File: config.mk
export PLATFORM = asap7
export DESIGN_NAME = multicycle_controller
export DESIGN_NICKNAME = d
export VERILOG_FILES = /design/src/rtl/multicycle_controller.sv
export SDC_FILE = /design/constraint.sdc
export NUM_CORES = 1
export LEC_CHECK = 0
export BUFFER_PORTS_ARGS = -buffer_cell BUFx2_ASAP7_75t_R
export CAP_MARGIN = 20
export CORE_MARGIN = 1
export CORE_UTILIZATION = 35
export CORNER = BC
export CTS_CLUSTER_SIZE = 8
export DETAILED_ROUTE_END_ITERATION = 10
export GPL_ROUTABILITY_DRIVEN = 0
export PLACE_DENSITY_LB_ADDON = 0.25
export SLEW_MARGIN = 20
export SYNTH_ARGS = -nofsm -noshare
export SYNTH_HDL_FRONTEND = slang
export SYNTH_SLANG_ARGS = --single-unit
File: constraint.sdc
# times in ps, capacitances in fF
create_clock -name clk -period 330 [get_ports clk]
set_clock_uncertainty 5 [all_clocks]
set_input_delay 33 -clock clk [delete_from_list [all_inputs] [get_ports clk]]
set_output_delay 33 -clock clk [all_outputs]
set_load 2 [all_outputs]
File: src/rtl/multicycle_controller.sv
`default_nettype none
// ============================================================================
// Module   : multicycle_controller
// Purpose  : Moore control FSM for the multicycle MIPS datapath. Walks each
//            instruction through fetch / decode / execute / memory /
//            writeback. Every memory state (FETCH, MEM_RD, MEM_WR) is
//            stretched by MEM_WAIT extra cycles. instr_done pulses in the
//            final cycle of each instruction.
// Params   : MEM_WAIT - extra cycles each memory access is held (default 0)
//            WAIT_W   - wait counter width; MEM_WAIT must fit in WAIT_W bits
// Ports    : clk, rst           - clock, synchronous active-high reset
//            opcode, func, zero - IR[31:26], IR[5:0], ALU zero flag
//            pc_write, pc_write_cond, pc_en, pc_src       - PC control
//            i_or_d, mem_read, mem_write, ir_write        - memory / IR
//            reg_dst, mem_to_reg, reg_write               - register file
//            alu_src_a, alu_src_b, alu_op                 - ALU control
//            state, instr_done  - debug state code, retire pulse
// Revision : 1.0 - initial release
// ============================================================================
module multicycle_controller #(
    parameter int MEM_WAIT = 0,
    parameter int WAIT_W   = 4
) (
    input  logic       clk,
    input  logic       rst,
    input  logic [5:0] opcode,
    input  logic [5:0] func,
    input  logic       zero,
    output logic       pc_write,
    output logic       pc_write_cond,
    output logic       pc_en,
    output logic       i_or_d,
    output logic       mem_read,
    output logic       mem_write,
    output logic       ir_write,
    output logic [1:0] reg_dst,
    output logic [1:0] mem_to_reg,
    output logic       reg_write,
    output logic       alu_src_a,
    output logic [1:0] alu_src_b,
    output logic [1:0] alu_op,
    output logic [1:0] pc_src,
    output logic [3:0] state,
    output logic       instr_done
);

    // ------------------------------------------------------------------
    // State encoding (codes are visible on the state port)
    // ------------------------------------------------------------------
    typedef enum logic [3:0] {
        S_FETCH    = 4'd0,
        S_DECODE   = 4'd1,
        S_MEM_ADDR = 4'd2,
        S_MEM_RD   = 4'd3,
        S_MEM_WB   = 4'd4,
        S_MEM_WR   = 4'd5,
        S_R_EX     = 4'd6,
        S_R_WB     = 4'd7,
        S_BEQ      = 4'd8,
        S_JMP      = 4'd9,
        S_JAL      = 4'd10,
        S_I_EX     = 4'd11,
        S_I_WB     = 4'd12,
        S_JR       = 4'd13
    } state_t;

    // Opcodes
    localparam logic [5:0] C_OP_RTYPE = 6'b000000;
    localparam logic [5:0] C_OP_LW    = 6'b100011;
    localparam logic [5:0] C_OP_SW    = 6'b101011;
    localparam logic [5:0] C_OP_BEQ   = 6'b000100;
    localparam logic [5:0] C_OP_ADDI  = 6'b001001;
    localparam logic [5:0] C_OP_SLTI  = 6'b001010;
    localparam logic [5:0] C_OP_J     = 6'b000010;
    localparam logic [5:0] C_OP_JAL   = 6'b000011;
    localparam logic [5:0] C_OP_JR    = 6'b000110;

    // Field encodings
    localparam logic [1:0] C_SRCB_B     = 2'b00;
    localparam logic [1:0] C_SRCB_4     = 2'b01;
    localparam logic [1:0] C_SRCB_IMM   = 2'b10;
    localparam logic [1:0] C_SRCB_IMMSH = 2'b11;
    localparam logic [1:0] C_ALU_ADD    = 2'b00;
    localparam logic [1:0] C_ALU_SUB    = 2'b01;
    localparam logic [1:0] C_ALU_FUNC   = 2'b10;
    localparam logic [1:0] C_ALU_SLT    = 2'b11;
    localparam logic [1:0] C_PC_ALU     = 2'b00;
    localparam logic [1:0] C_PC_ALUOUT  = 2'b01;
    localparam logic [1:0] C_PC_JUMP    = 2'b10;
    localparam logic [1:0] C_PC_REG     = 2'b11;
    localparam logic [1:0] C_DST_RT     = 2'b00;
    localparam logic [1:0] C_DST_RD     = 2'b01;
    localparam logic [1:0] C_DST_RA     = 2'b10;
    localparam logic [1:0] C_WD_ALUOUT  = 2'b00;
    localparam logic [1:0] C_WD_MDR     = 2'b01;
    localparam logic [1:0] C_WD_PC      = 2'b10;

    // Counter value on the last cycle of a memory state
    localparam logic [WAIT_W-1:0] C_WAIT_LAST = WAIT_W'(MEM_WAIT);

    // ------------------------------------------------------------------
    // Registers and combinational controls
    // ------------------------------------------------------------------
    state_t            r_state;
    state_t            w_next;
    logic [WAIT_W-1:0] r_wait;
    logic              w_mem_state;
    logic              w_mem_last;

    logic       w_pc_write;
    logic       w_pc_write_cond;
    logic       w_i_or_d;
    logic       w_mem_read;
    logic       w_mem_write;
    logic       w_ir_write;
    logic [1:0] w_reg_dst;
    logic [1:0] w_mem_to_reg;
    logic       w_reg_write;
    logic       w_alu_src_a;
    logic [1:0] w_alu_src_b;
    logic [1:0] w_alu_op;
    logic [1:0] w_pc_src;
    logic       w_instr_done;

    // func is decoded by the downstream ALU-control block, not by this FSM
    logic w_unused_func;
    assign w_unused_func = ^func;

    assign w_mem_state = (r_state == S_FETCH) || (r_state == S_MEM_RD) ||
                         (r_state == S_MEM_WR);
    assign w_mem_last  = (r_wait == C_WAIT_LAST);

    // ------------------------------------------------------------------
    // State register
    // ------------------------------------------------------------------
    always_ff @(posedge clk) begin
        if (rst) begin
            r_state <= S_FETCH;
        end else begin
            r_state <= w_next;
        end
    end

    // ------------------------------------------------------------------
    // Memory wait counter: counts cycles spent in a memory state and
    // returns to zero on the cycle the state is left.
    // ------------------------------------------------------------------
    always_ff @(posedge clk) begin
        if (rst) begin
            r_wait <= '0;
        end else if (w_mem_state && !w_mem_last) begin
            r_wait <= r_wait + 1'b1;
        end else begin
            r_wait <= '0;
        end
    end

    // ------------------------------------------------------------------
    // Next state and Moore outputs
    // ------------------------------------------------------------------
    always_comb begin
        w_next          = S_FETCH;
        w_pc_write      = 1'b0;
        w_pc_write_cond = 1'b0;
        w_i_or_d        = 1'b0;
        w_mem_read      = 1'b0;
        w_mem_write     = 1'b0;
        w_ir_write      = 1'b0;
        w_reg_dst       = C_DST_RT;
        w_mem_to_reg    = C_WD_ALUOUT;
        w_reg_write     = 1'b0;
        w_alu_src_a     = 1'b0;
        w_alu_src_b     = C_SRCB_B;
        w_alu_op        = C_ALU_ADD;
        w_pc_src        = C_PC_ALU;
        w_instr_done    = 1'b0;

        case (r_state)
            S_FETCH: begin
                w_mem_read = 1'b1;
                w_i_or_d   = 1'b0;
                if (w_mem_last) begin
                    // Latch IR and advance PC by 4 together
                    w_ir_write  = 1'b1;
                    w_pc_write  = 1'b1;
                    w_alu_src_a = 1'b0;
                    w_alu_src_b = C_SRCB_4;
                    w_alu_op    = C_ALU_ADD;
                    w_pc_src    = C_PC_ALU;
                    w_next      = S_DECODE;
                end else begin
                    w_next = S_FETCH;
                end
            end

            S_DECODE: begin
                // ALUOut <= PC + (sext imm << 2) as a speculative branch target
                w_alu_src_a = 1'b0;
                w_alu_src_b = C_SRCB_IMMSH;
                w_alu_op    = C_ALU_ADD;
                case (opcode)
                    C_OP_RTYPE:           w_next = S_R_EX;
                    C_OP_LW, C_OP_SW:     w_next = S_MEM_ADDR;
                    C_OP_BEQ:             w_next = S_BEQ;
                    C_OP_ADDI, C_OP_SLTI: w_next = S_I_EX;
                    C_OP_J:               w_next = S_JMP;
                    C_OP_JAL:             w_next = S_JAL;
                    C_OP_JR:              w_next = S_JR;
                    default: begin
                        // Unknown opcode retires as a NOP
                        w_next       = S_FETCH;
                        w_instr_done = 1'b1;
                    end
                endcase
            end

            S_MEM_ADDR: begin
                w_alu_src_a = 1'b1;
                w_alu_src_b = C_SRCB_IMM;
                w_alu_op    = C_ALU_ADD;
                w_next      = (opcode == C_OP_LW) ? S_MEM_RD : S_MEM_WR;
            end

            S_MEM_RD: begin
                w_mem_read = 1'b1;
                w_i_or_d   = 1'b1;
                w_next     = w_mem_last ? S_MEM_WB : S_MEM_RD;
            end

            S_MEM_WB: begin
                w_reg_write  = 1'b1;
                w_reg_dst    = C_DST_RT;
                w_mem_to_reg = C_WD_MDR;
                w_instr_done = 1'b1;
                w_next       = S_FETCH;
            end

            S_MEM_WR: begin
                w_mem_write = 1'b1;
                w_i_or_d    = 1'b1;
                if (w_mem_last) begin
                    w_instr_done = 1'b1;
                    w_next       = S_FETCH;
                end else begin
                    w_next = S_MEM_WR;
                end
            end

            S_R_EX: begin
                w_alu_src_a = 1'b1;
                w_alu_src_b = C_SRCB_B;
                w_alu_op    = C_ALU_FUNC;
                w_next      = S_R_WB;
            end

            S_R_WB: begin
                w_reg_write  = 1'b1;
                w_reg_dst    = C_DST_RD;
                w_mem_to_reg = C_WD_ALUOUT;
                w_instr_done = 1'b1;
                w_next       = S_FETCH;
            end

            S_BEQ: begin
                w_alu_src_a     = 1'b1;
                w_alu_src_b     = C_SRCB_B;
                w_alu_op        = C_ALU_SUB;
                w_pc_write_cond = 1'b1;
                w_pc_src        = C_PC_ALUOUT;
                w_instr_done    = 1'b1;
                w_next          = S_FETCH;
            end

            S_I_EX: begin
                w_alu_src_a = 1'b1;
                w_alu_src_b = C_SRCB_IMM;
                w_alu_op    = (opcode == C_OP_SLTI) ? C_ALU_SLT : C_ALU_ADD;
                w_next      = S_I_WB;
            end

            S_I_WB: begin
                w_reg_write  = 1'b1;
                w_reg_dst    = C_DST_RT;
                w_mem_to_reg = C_WD_ALUOUT;
                w_instr_done = 1'b1;
                w_next       = S_FETCH;
            end

            S_JMP: begin
                w_pc_write   = 1'b1;
                w_pc_src     = C_PC_JUMP;
                w_instr_done = 1'b1;
                w_next       = S_FETCH;
            end

            S_JAL: begin
                // PC was already incremented in FETCH, so it is the link value
                w_pc_write   = 1'b1;
                w_pc_src     = C_PC_JUMP;
                w_reg_write  = 1'b1;
                w_reg_dst    = C_DST_RA;
                w_mem_to_reg = C_WD_PC;
                w_instr_done = 1'b1;
                w_next       = S_FETCH;
            end

            S_JR: begin
                w_pc_write   = 1'b1;
                w_pc_src     = C_PC_REG;
                w_instr_done = 1'b1;
                w_next       = S_FETCH;
            end

            default: begin
                // Unused codes recover to FETCH
                w_next = S_FETCH;
            end
        endcase
    end

    // ------------------------------------------------------------------
    // Outputs: reset masks every control so an aborted instruction cannot
    // strobe memory or write state in the reset cycle.
    // ------------------------------------------------------------------
    assign pc_write      = w_pc_write      & ~rst;
    assign pc_write_cond = w_pc_write_cond & ~rst;
    assign i_or_d        = w_i_or_d        & ~rst;
    assign mem_read      = w_mem_read      & ~rst;
    assign mem_write     = w_mem_write     & ~rst;
    assign ir_write      = w_ir_write      & ~rst;
    assign reg_dst       = rst ? 2'b00 : w_reg_dst;
    assign mem_to_reg    = rst ? 2'b00 : w_mem_to_reg;
    assign reg_write     = w_reg_write     & ~rst;
    assign alu_src_a     = w_alu_src_a     & ~rst;
    assign alu_src_b     = rst ? 2'b00 : w_alu_src_b;
    assign alu_op        = rst ? 2'b00 : w_alu_op;
    assign pc_src        = rst ? 2'b00 : w_pc_src;
    assign instr_done    = w_instr_done    & ~rst;
    assign pc_en         = pc_write | (pc_write_cond & zero);
    assign state         = r_state;

endmodule
`default_nettype wire

Word-level counts from Yosys, hierarchy flattened
Cells that the tools add are included.

operators by class
  $add $sub $neg = 1
  equality and inequality tests = 21
  mux-type cells = 29
  bitwise logic cells = 13
  reductions and logical operators = 19

operators with widths
  operator                                             number
  case mux 4 bit (7 select lines)                      2
  equality test 4 bit, second input constant           6
  case mux 2 bit (3 select lines)                      3
  equality test 4 x 3 -> 1 bit, second input constant  4
  OR reduction 2 bit                                   7
  equality test 6 x 2 -> 1 bit, second input constant  2
  equality test 6 x 3 -> 1 bit, second input constant  2
  equality test 6 x 4 -> 1 bit, second input constant  2
  equality test 6 bit, second input constant           2
  two-way mux 2 bit                                    6
  two-way mux 1 bit                                    11
  bitwise AND 1 bit                                    10
  two-way mux 3 bit                                    3
  OR reduction 9 bit                                   1
  equality test 4 x 2 -> 1 bit, second input constant  2
  zero test 4 bit                                      2
  case mux 2 bit (2 select lines)                      2
  OR reduction 4 bit                                   2
  OR reduction 7 bit                                   1
  zero test 6 bit                                      1
  adder 4 x 1 -> 4 bit, second input constant          1
  equality test 4 x 1 -> 1 bit, second input constant  1
  case mux 1 bit (3 select lines)                      1
  OR reduction 3 bit                                   1
  6 further kinds                                      8

word-level totals
  register bits after elaboration = 8
  input bits = 15
  word-level logic and storage cells = 85

Logic depth before layout (Yosys ltp)
Gate-level depths: netlist of the first run.

  word-level depth = 6
  mapped depth = 6
  gate-level depth less buffers = 5

Worst setup path after synthesis of the first run
Ideal clock, no wire load.

  path kind = register to output
  start point = register r_state[1], in the netlist state[1]
  end point = output port alu_op[1]
  data arrival time = 153.4 ps
  required time = 292.0 ps
  slack = 138.6 ps
  stages on the path, launching flop included = 6
  buffers on the path = 0
  cells stage by stage = DFFHQNx1 > INVx2 > NAND2x1 > OR3x1 > OR4x1 > NAND2x1

on the way
  longest elaborated chain between the ends = 3
  elaborated cells on any way between the ends = 5

ends and longest elaborated chain
  what                                                                 RTL line  source
  from (decl)                                                          104       state_t r_state;
  from (signal assigned)                                               140       r_state <= w_next;
  equality test 4 x 3 -> 1 bit or equality test 4 bit (tied branches)  178       case (r_state)
  case mux 2 bit (3 select lines) (*)                                  178
  two-way mux 2 bit (*)                                                336       assign alu_op = rst ? 2'b00 : w_alu_op;
  to (decl)                                                            41        output logic [1:0] alu_op,

Mark *: on every way between the ends. The rest lies on a longest branch, timed or not.

Worst setup path after layout of the first run
Ends and elaborated chain as after synthesis.

==> flow_summary.json, run 1 <==
{
  "finalSetupViolCount": 0,
  "place_area_sq_um": 17.6,
  "hold_viol": 0,
  "ys_types": 32,
  "syn_inst": 138,
  "ys_seq_elements": 8,
  "whs_path_depth": 4,
  "maxCapViolations": 0,
  "hpwl_microns": 260,
  "synth_xor_area_share_pct": 5.40,
  "worstMarginPinSlew_ps": 104,
  "fin_tns_setup_ps": 0,
  "vias_per_cell": 6.19,
  "drive_above_1_share_pct": 44.2,
  "power_frac_seq_pct": 38.9,
  "post-place-cells": 206,
  "synthSimpleGateAreaFrac_pct": 43.1,
  "drv_slew": 0,
  "fin_crit_sh_pct": 83.5,
  "fin_cells": 209,
  "mostFrequentLayoutCell": "BUFx2",
  "synth_area_sq_um": 14.8,
  "numCtsBuffers": 3,
  "final_area_sq_um": 17.8,
  "die_w_microns": 8.51,
  "clock-sinks": 8,
  "cts_max_path_buffers": 2,
  "synth_fa_ha_area_share_pct": 0,
  "worstHoldEndpoint": "state[1]",
  "grtUsageTotal_pct": 5.66,
  "firstDrtPassIters": 2,
  "cts_tree": "built",
  "crit_type": "register to primary output",
  "regToRegEndpoint": "state[2]",
  "status": "finished, final reports clean",
  "start_kind": "register",
  "crit_path_end_kind": "primary output",
  "area_growth_pct": 20.2,
  "final_util_pct": 44.3,
  "hp-start": "opcode[4]",
  "antenna_cells": 0,
  "cp.arrival_ps": 238,
  "wl_per_cell_microns": 1.54,
  "vdd_drop_max_mv": 1.90,
  "final_cell_mix": "35 x BUFx2, 12 x NAND2x1, 12 x INVx1, 12 x AND3x1, 11 x AO21x1",
  "clock_latency_ps": 27,
  "regToRegStartpoint": "state[1]",
  "seq_area_sq_um": 2.33,
  "p_int_w": 0.0000688,
  "pwr-share-comb_pct": 38.3,
  "syn_nets": 153,
  "post-cts-setup-buffer-count": 0,
  "synth_comb_area_leader": "simple AND/OR/NAND/NOR gates",
  "dieArea_sq_um": 72.5,
  "overflow": 0,
  "drcViolationCount": 0,
  "place.port_buffers": 32,
  "power_density_nw_per_um2": 5760,
  "drtIter0Drc": 7,
  "rsz0062_at_grt": "false",
  "finalPower_w": 0.000103,
  "slew_headroom_pct": 67.5,
  "worstPathMaxFanout": 13,
  "grt_start_max_net_pins": 17,
  "postSynthAreaPerCell_sq_um": 0.108,
  "min_period_ps": 276,
  "die_y_microns": 8.51,
  "fmax_mhz": 3630,
  "cts_resized": 0,
  "hold_buffers": 0,
  "core_area_sq_um": 40.2,
  "routed-via-count": 1294,
  "root_buffer": "BUFx2",
  "n_fill_cell": 210,
  "leakagePower_nw": 12.0,
  "swShare_pct": 33.1,
  "antenna_left": 0,
  "clkPwrFrac_pct": 22.8,
  "reg2reg_slack_ps": 120,
  "grt_pass1_wl_microns": 526,
  "initial_core_util_pct": 36.9,
  "synth_warnings": 1,
  "clk_pin_slew_ps": 10,
  "htree_levels": 1,
  "nets": 180,
  "multiInputGateArea_sq_um": 10.7,
  "hold_class": "input pin to register",
  "reg2regPathDepth": 5,
  "grt_pass1_vias": 1175,
  "row_count": 23,
  "p_sw_w": 0.0000341,
  "cp.required_ps": 292,
  "ios": 39,
  "wl_microns": 321,
  "synth_compound_area_share_pct": 23.4,
  "ys_seq_area_share_pct": 15.7
}
through the flow:
step | hold slack (ps) | setup slack [ps]
finish | 29.5 | 54.4
global route | 30.1 | 46.1
CTS | 29.1 | 55.2
detailed placement | 44.2 | 85.9
global placement | 42.5 | 86.9
floorplan | 41.3 | 139
per-layer routing:
layer / wire [microns] / part of all wire (%) / vias up / track usage [%]
M7: 0 / 0 / - / 0
M6: 0 / 0 / 0 / 0
M5: 9 / 2.8 / 0 / 1.69
M4: 38 / 12 / 8 / 1.91
M3: 142 / 44 / 70 / 10.4
M2: 131 / 41 / 683 / 13.6
M1: - / - / 533 / -
how the worst max path moves through the flow:
stage	from	endpoint	slack, ps
3_3_place_gp	state[1]	alu_op[1]	87
4_1_cts	state[1]	alu_op[1]	55
5_1_grt	state[1]	alu_op[1]	46
6_report	state[1]	alu_op[1]	54
2_1_floorplan	state[1]	alu_op[1]	139
3_5_place_dp	state[1]	alu_op[1]	86
registers in the layout (all words and copies together) (netlist names):
| register | count |
|---|---|
| r_wait | 4 |
| state | 4 |
cells by family after synthesis:
logic type | after synthesis
simple gates | 66
compound gates | 32
buf+inv | 27
flops | 8
xor+xnor | 5
power by group through the flow:
stage | Clock [W] | Sequential, W | Combinational (W)
after floorplan | 0 | 0.0000392 | 0.0000325
after global placement | 0 | 0.0000410 | 0.0000389
after detailed placement | 0 | 0.0000410 | 0.0000394
after CTS | 0.0000240 | 0.0000399 | 0.0000394
after global routing | 0.0000251 | 0.0000400 | 0.0000410
final | 0.0000235 | 0.0000400 | 0.0000393
cells in the mapped netlist:
library cell / number / area share [%]
AOI211x1: 2 / 2.4
BUFx6f: 2 / 2.0
XNOR2x2: 1 / 1.1
INVx8: 1 / 0.98
INVx1: 12 / 3.5
BUFx2: 7 / 3.4
AO21x1: 11 / 6.5
OAI21x1: 1 / 0.79
OR2x2: 4 / 2.4
OR4x1: 6 / 4.1
XOR2x2: 4 / 4.3
AND2x2: 8 / 4.7
INVx2: 2 / 0.79
OAI22x1: 1 / 0.98
OR3x1: 8 / 4.7
OR5x1: 2 / 1.6
AOI21x1: 3 / 2.4
AND4x1: 6 / 4.1
OR2x6: 1 / 1.2
BUFx3: 2 / 1.2
OR4x2: 1 / 0.79
NOR2x1: 4 / 2.4
NAND3x1: 1 / 1.1
OA21x2: 10 / 6.9
DFFHQNx1: 8 / 16
NAND2x1: 12 / 7.1
INVx3: 1 / 0.49
OA211x2: 2 / 1.6
AO221x1: 1 / 0.98
AOI22x1: 1 / 0.98
AND3x1: 12 / 7.1
AND5x2: 1 / 2.0
layout make-up:
| type | count | area share (%) |
|---|---|---|
| multi-input cells | 103 | 59.8 |
| inverters | 16 | 4.82 |
| repair buffers | 33 | 13.6 |
| well taps | 46 | 7.52 |
| flip-flops and latches | 8 | 13.1 |
| clock buffers | 3 | 1.23 |
worst max-delay path: stages, from the launching register on:
cell and delay (ps):
DFFHQNx1 67, INVx2 26, NAND2x1 18, OR3x1 33, OR4x1 35, NAND2x1 13, BUFx2 16
Power figures use the tool's default switching activity.
==> inputs of run 2 (changes only) <==
Settings changed: ABC_AREA from default to 1.
Clock period 330 ps to 220 ps, I/O delays scaled along.
==> run 2 against run 1 <==
Against the previous run: clock power rose by 54%; setup slack worse by 47 ps; sequential share of layout area down 1.3 points; cell count rose by 13%; via count down 4.3%.
==> flow_summary.json, run 2 <==
{
  "htree_levels": 1,
  "synth_warnings": 1,
  "crit_type": "register to primary output",
  "firstDrtPassIters": 2,
  "hold_class": "input pin to register",
  "routed-via-count": 1239,
  "core_area_sq_um": 43.0,
  "grt_pass1_vias": 1232,
  "finalPower_w": 0.000159,
  "postSynthAreaPerCell_sq_um": 0.105,
  "grtUsageTotal_pct": 5.04,
  "cp.arrival_ps": 186,
  "finalSetupViolCount": 0,
  "die_y_microns": 8.72,
  "root_buffer": "BUFx2",
  "grt_start_max_net_pins": 10,
  "nets": 205,
  "n_fill_cell": 242,
  "row_count": 24,
  "ys_types": 29,
  "area_growth_pct": 26.6,
  "multiInputGateArea_sq_um": 12.0,
  "cts_max_path_buffers": 2,
  "hold_viol": 0,
  "cts_tree": "built",
  "place_area_sq_um": 19.3,
  "vias_per_cell": 5.25,
  "fin_cells": 236,
  "wl_microns": 302,
  "dieArea_sq_um": 76.0,
  "die_w_microns": 8.72,
  "syn_inst": 151,
  "dominantRegCellSynth": "DFFHQNx1",
  "rsz0062_at_grt": "true",
  "initial_core_util_pct": 36.7,
  "clock-sinks": 8,
  "antenna_cells": 0,
  "async_flop_share_pct": 0,
  "wl_per_cell_microns": 1.28,
  "antenna_left": 0,
  "ys_top_cells_by_count": "33 x NOR2x1, 20 x NAND2x1, 16 x INVx1",
  "seq_area_sq_um": 2.36,
  "start_kind": "register",
  "slew_headroom_pct": 87.4,
  "drtIter0Drc": 9,
  "synth.most_common_cell": "NOR2x1",
  "synth_top_area_share_pct": 18.3,
  "power_density_nw_per_um2": 7950,
  "ys_seq_area_share_pct": 14.8,
  "syn_nets": 166,
  "worstMarginPinSlew_ps": 40.4,
  "status": "finished, final reports clean",
  "final_area_sq_um": 20.0,
  "clock_latency_ps": 27,
  "leakagePower_nw": 13.5,
  "numCtsBuffers": 3,
  "grt_pass1_wl_microns": 507,
  "fmax_mhz": 4690,
  "cp.required_ps": 193,
  "ios": 39,
  "mostFrequentLayoutCell": "BUFx2",
  "synth_area_leader_cell": "NOR2x1",
  "drcViolationCount": 0,
  "hold_ws_ps": 24.6,
  "worstPathMaxFanout": 5,
  "drv_slew": 0,
  "maxCapViolations": 0,
  "fin_tns_setup_ps": 0,
  "synth_area_sq_um": 15.8,
  "place.port_buffers": 32,
  "fin_crit_sh_pct": 96.9,
  "post-place-cells": 229,
  "synth_area_leaders": "NOR2x1 18%, DFFHQNx1 15%, NAND2x1 11%, AND2x2 5.5%, AOI21x1 5.2%",
  "drive_above_1_share_pct": 41.0,
  "overflow": 0,
  "hpwl_microns": 271,
  "min_period_ps": 213,
  "final_cell_mix": "34 x BUFx2, 33 x NOR2x1, 20 x NAND2x1",
  "ys_seq_elements": 8,
  "crit_path_end_kind": "primary output",
  "clk_pin_slew_ps": 11,
  "vdd_drop_max_mv": 1.47
}
run 2: cell types whose count changed in the layout (fill, tap and decap cells not counted), sizes merged, moves of 5 or more:
cell,delta
NOR2,+33
NAND2,+12
AND3,-8
INV,+8
OA21,-8
OR3,-8
OR4,-6
AND4,-5
OAI21,+5
run 2: metal layers:
metal / wire, microns / global-route usage [%] / up-vias / share of wire [%]
M7: 0 / 0 / - / 0
M4: 14 / 0.643 / 24 / 4.6
M3: 151 / 11.1 / 48 / 50
M1: - / - / 547 / -
M6: 0 / 0 / 0 / 0
M5: 14 / 2.30 / 0 / 4.6
M2: 121 / 10.1 / 620 / 40
run 2: path summary, 6_finish.rpt:
| check | startpoint | to | slack [ps] | cells past startpoint |
|---|---|---|---|---|
| max reg2reg | state[3] | state[2] | 42 | 9 |
| min | opcode[1] | state[2] | 25 | 4 |
| min reg2reg | r_wait[0] | r_wait[0] | 43 | 2 |
| max | state[0] | pc_en | 7 | 7 |
run 2: report_power, final:
part           internal (W)  switching (W)
logic             0.0000248      0.0000383
registers         0.0000568     0.00000304
clock network     0.0000182      0.0000178
total             0.0000999      0.0000591
run 2: worst max-delay path, cell delays in order, from the launching register on:
cell and delay (ps):
DFFHQNx2 57, INVx4 14, NAND2x2 12, NOR2x1 14, INVx1 7, AO21x1 22
NAND3x1 14, BUFx2 17
run 2: final cells by class:
type                    instances  share of cell area (%)
clock buffers                   3                    1.09
inverters                      24                    6.34
multi-input cells             116                    59.8
flip-flops and latches          8                    11.8
well taps                      48                    7.00
repair buffers                 37                    13.9
run 2: timing repair:
action / CTS / global route
resized for setup: 2 / 3
hold endpoints to repair: 0 / 0
setup buffers: 1 / 3
pin swaps: 0 / 5
setup endpoints to repair: 4 / 5
hold buffers: 0 / 0
run 2: per-stage QoR:
step / setup WS (ps) / utilization (%)
6_report: 6.92 / 46.5
5_1_grt: -0.690 / 46.5
4_1_cts: 3.81 / 45.7
3_5_place_dp: 23.6 / 44.9
3_3_place_gp: 25.2 / 44.9
2_1_floorplan: 39.4 / -
run 2: logic make-up (layout without fill, tap and decap cells):
group,after synthesis,count (layout),share of synthesized area (%)
AND/OR/NAND/NOR,84,84,52.2
XOR/XNOR,3,3,3.04
buffers and inverters,27,64,9.87
flip-flops,8,8,14.8
AO/OA/AOI/OAI,29,29,20.1
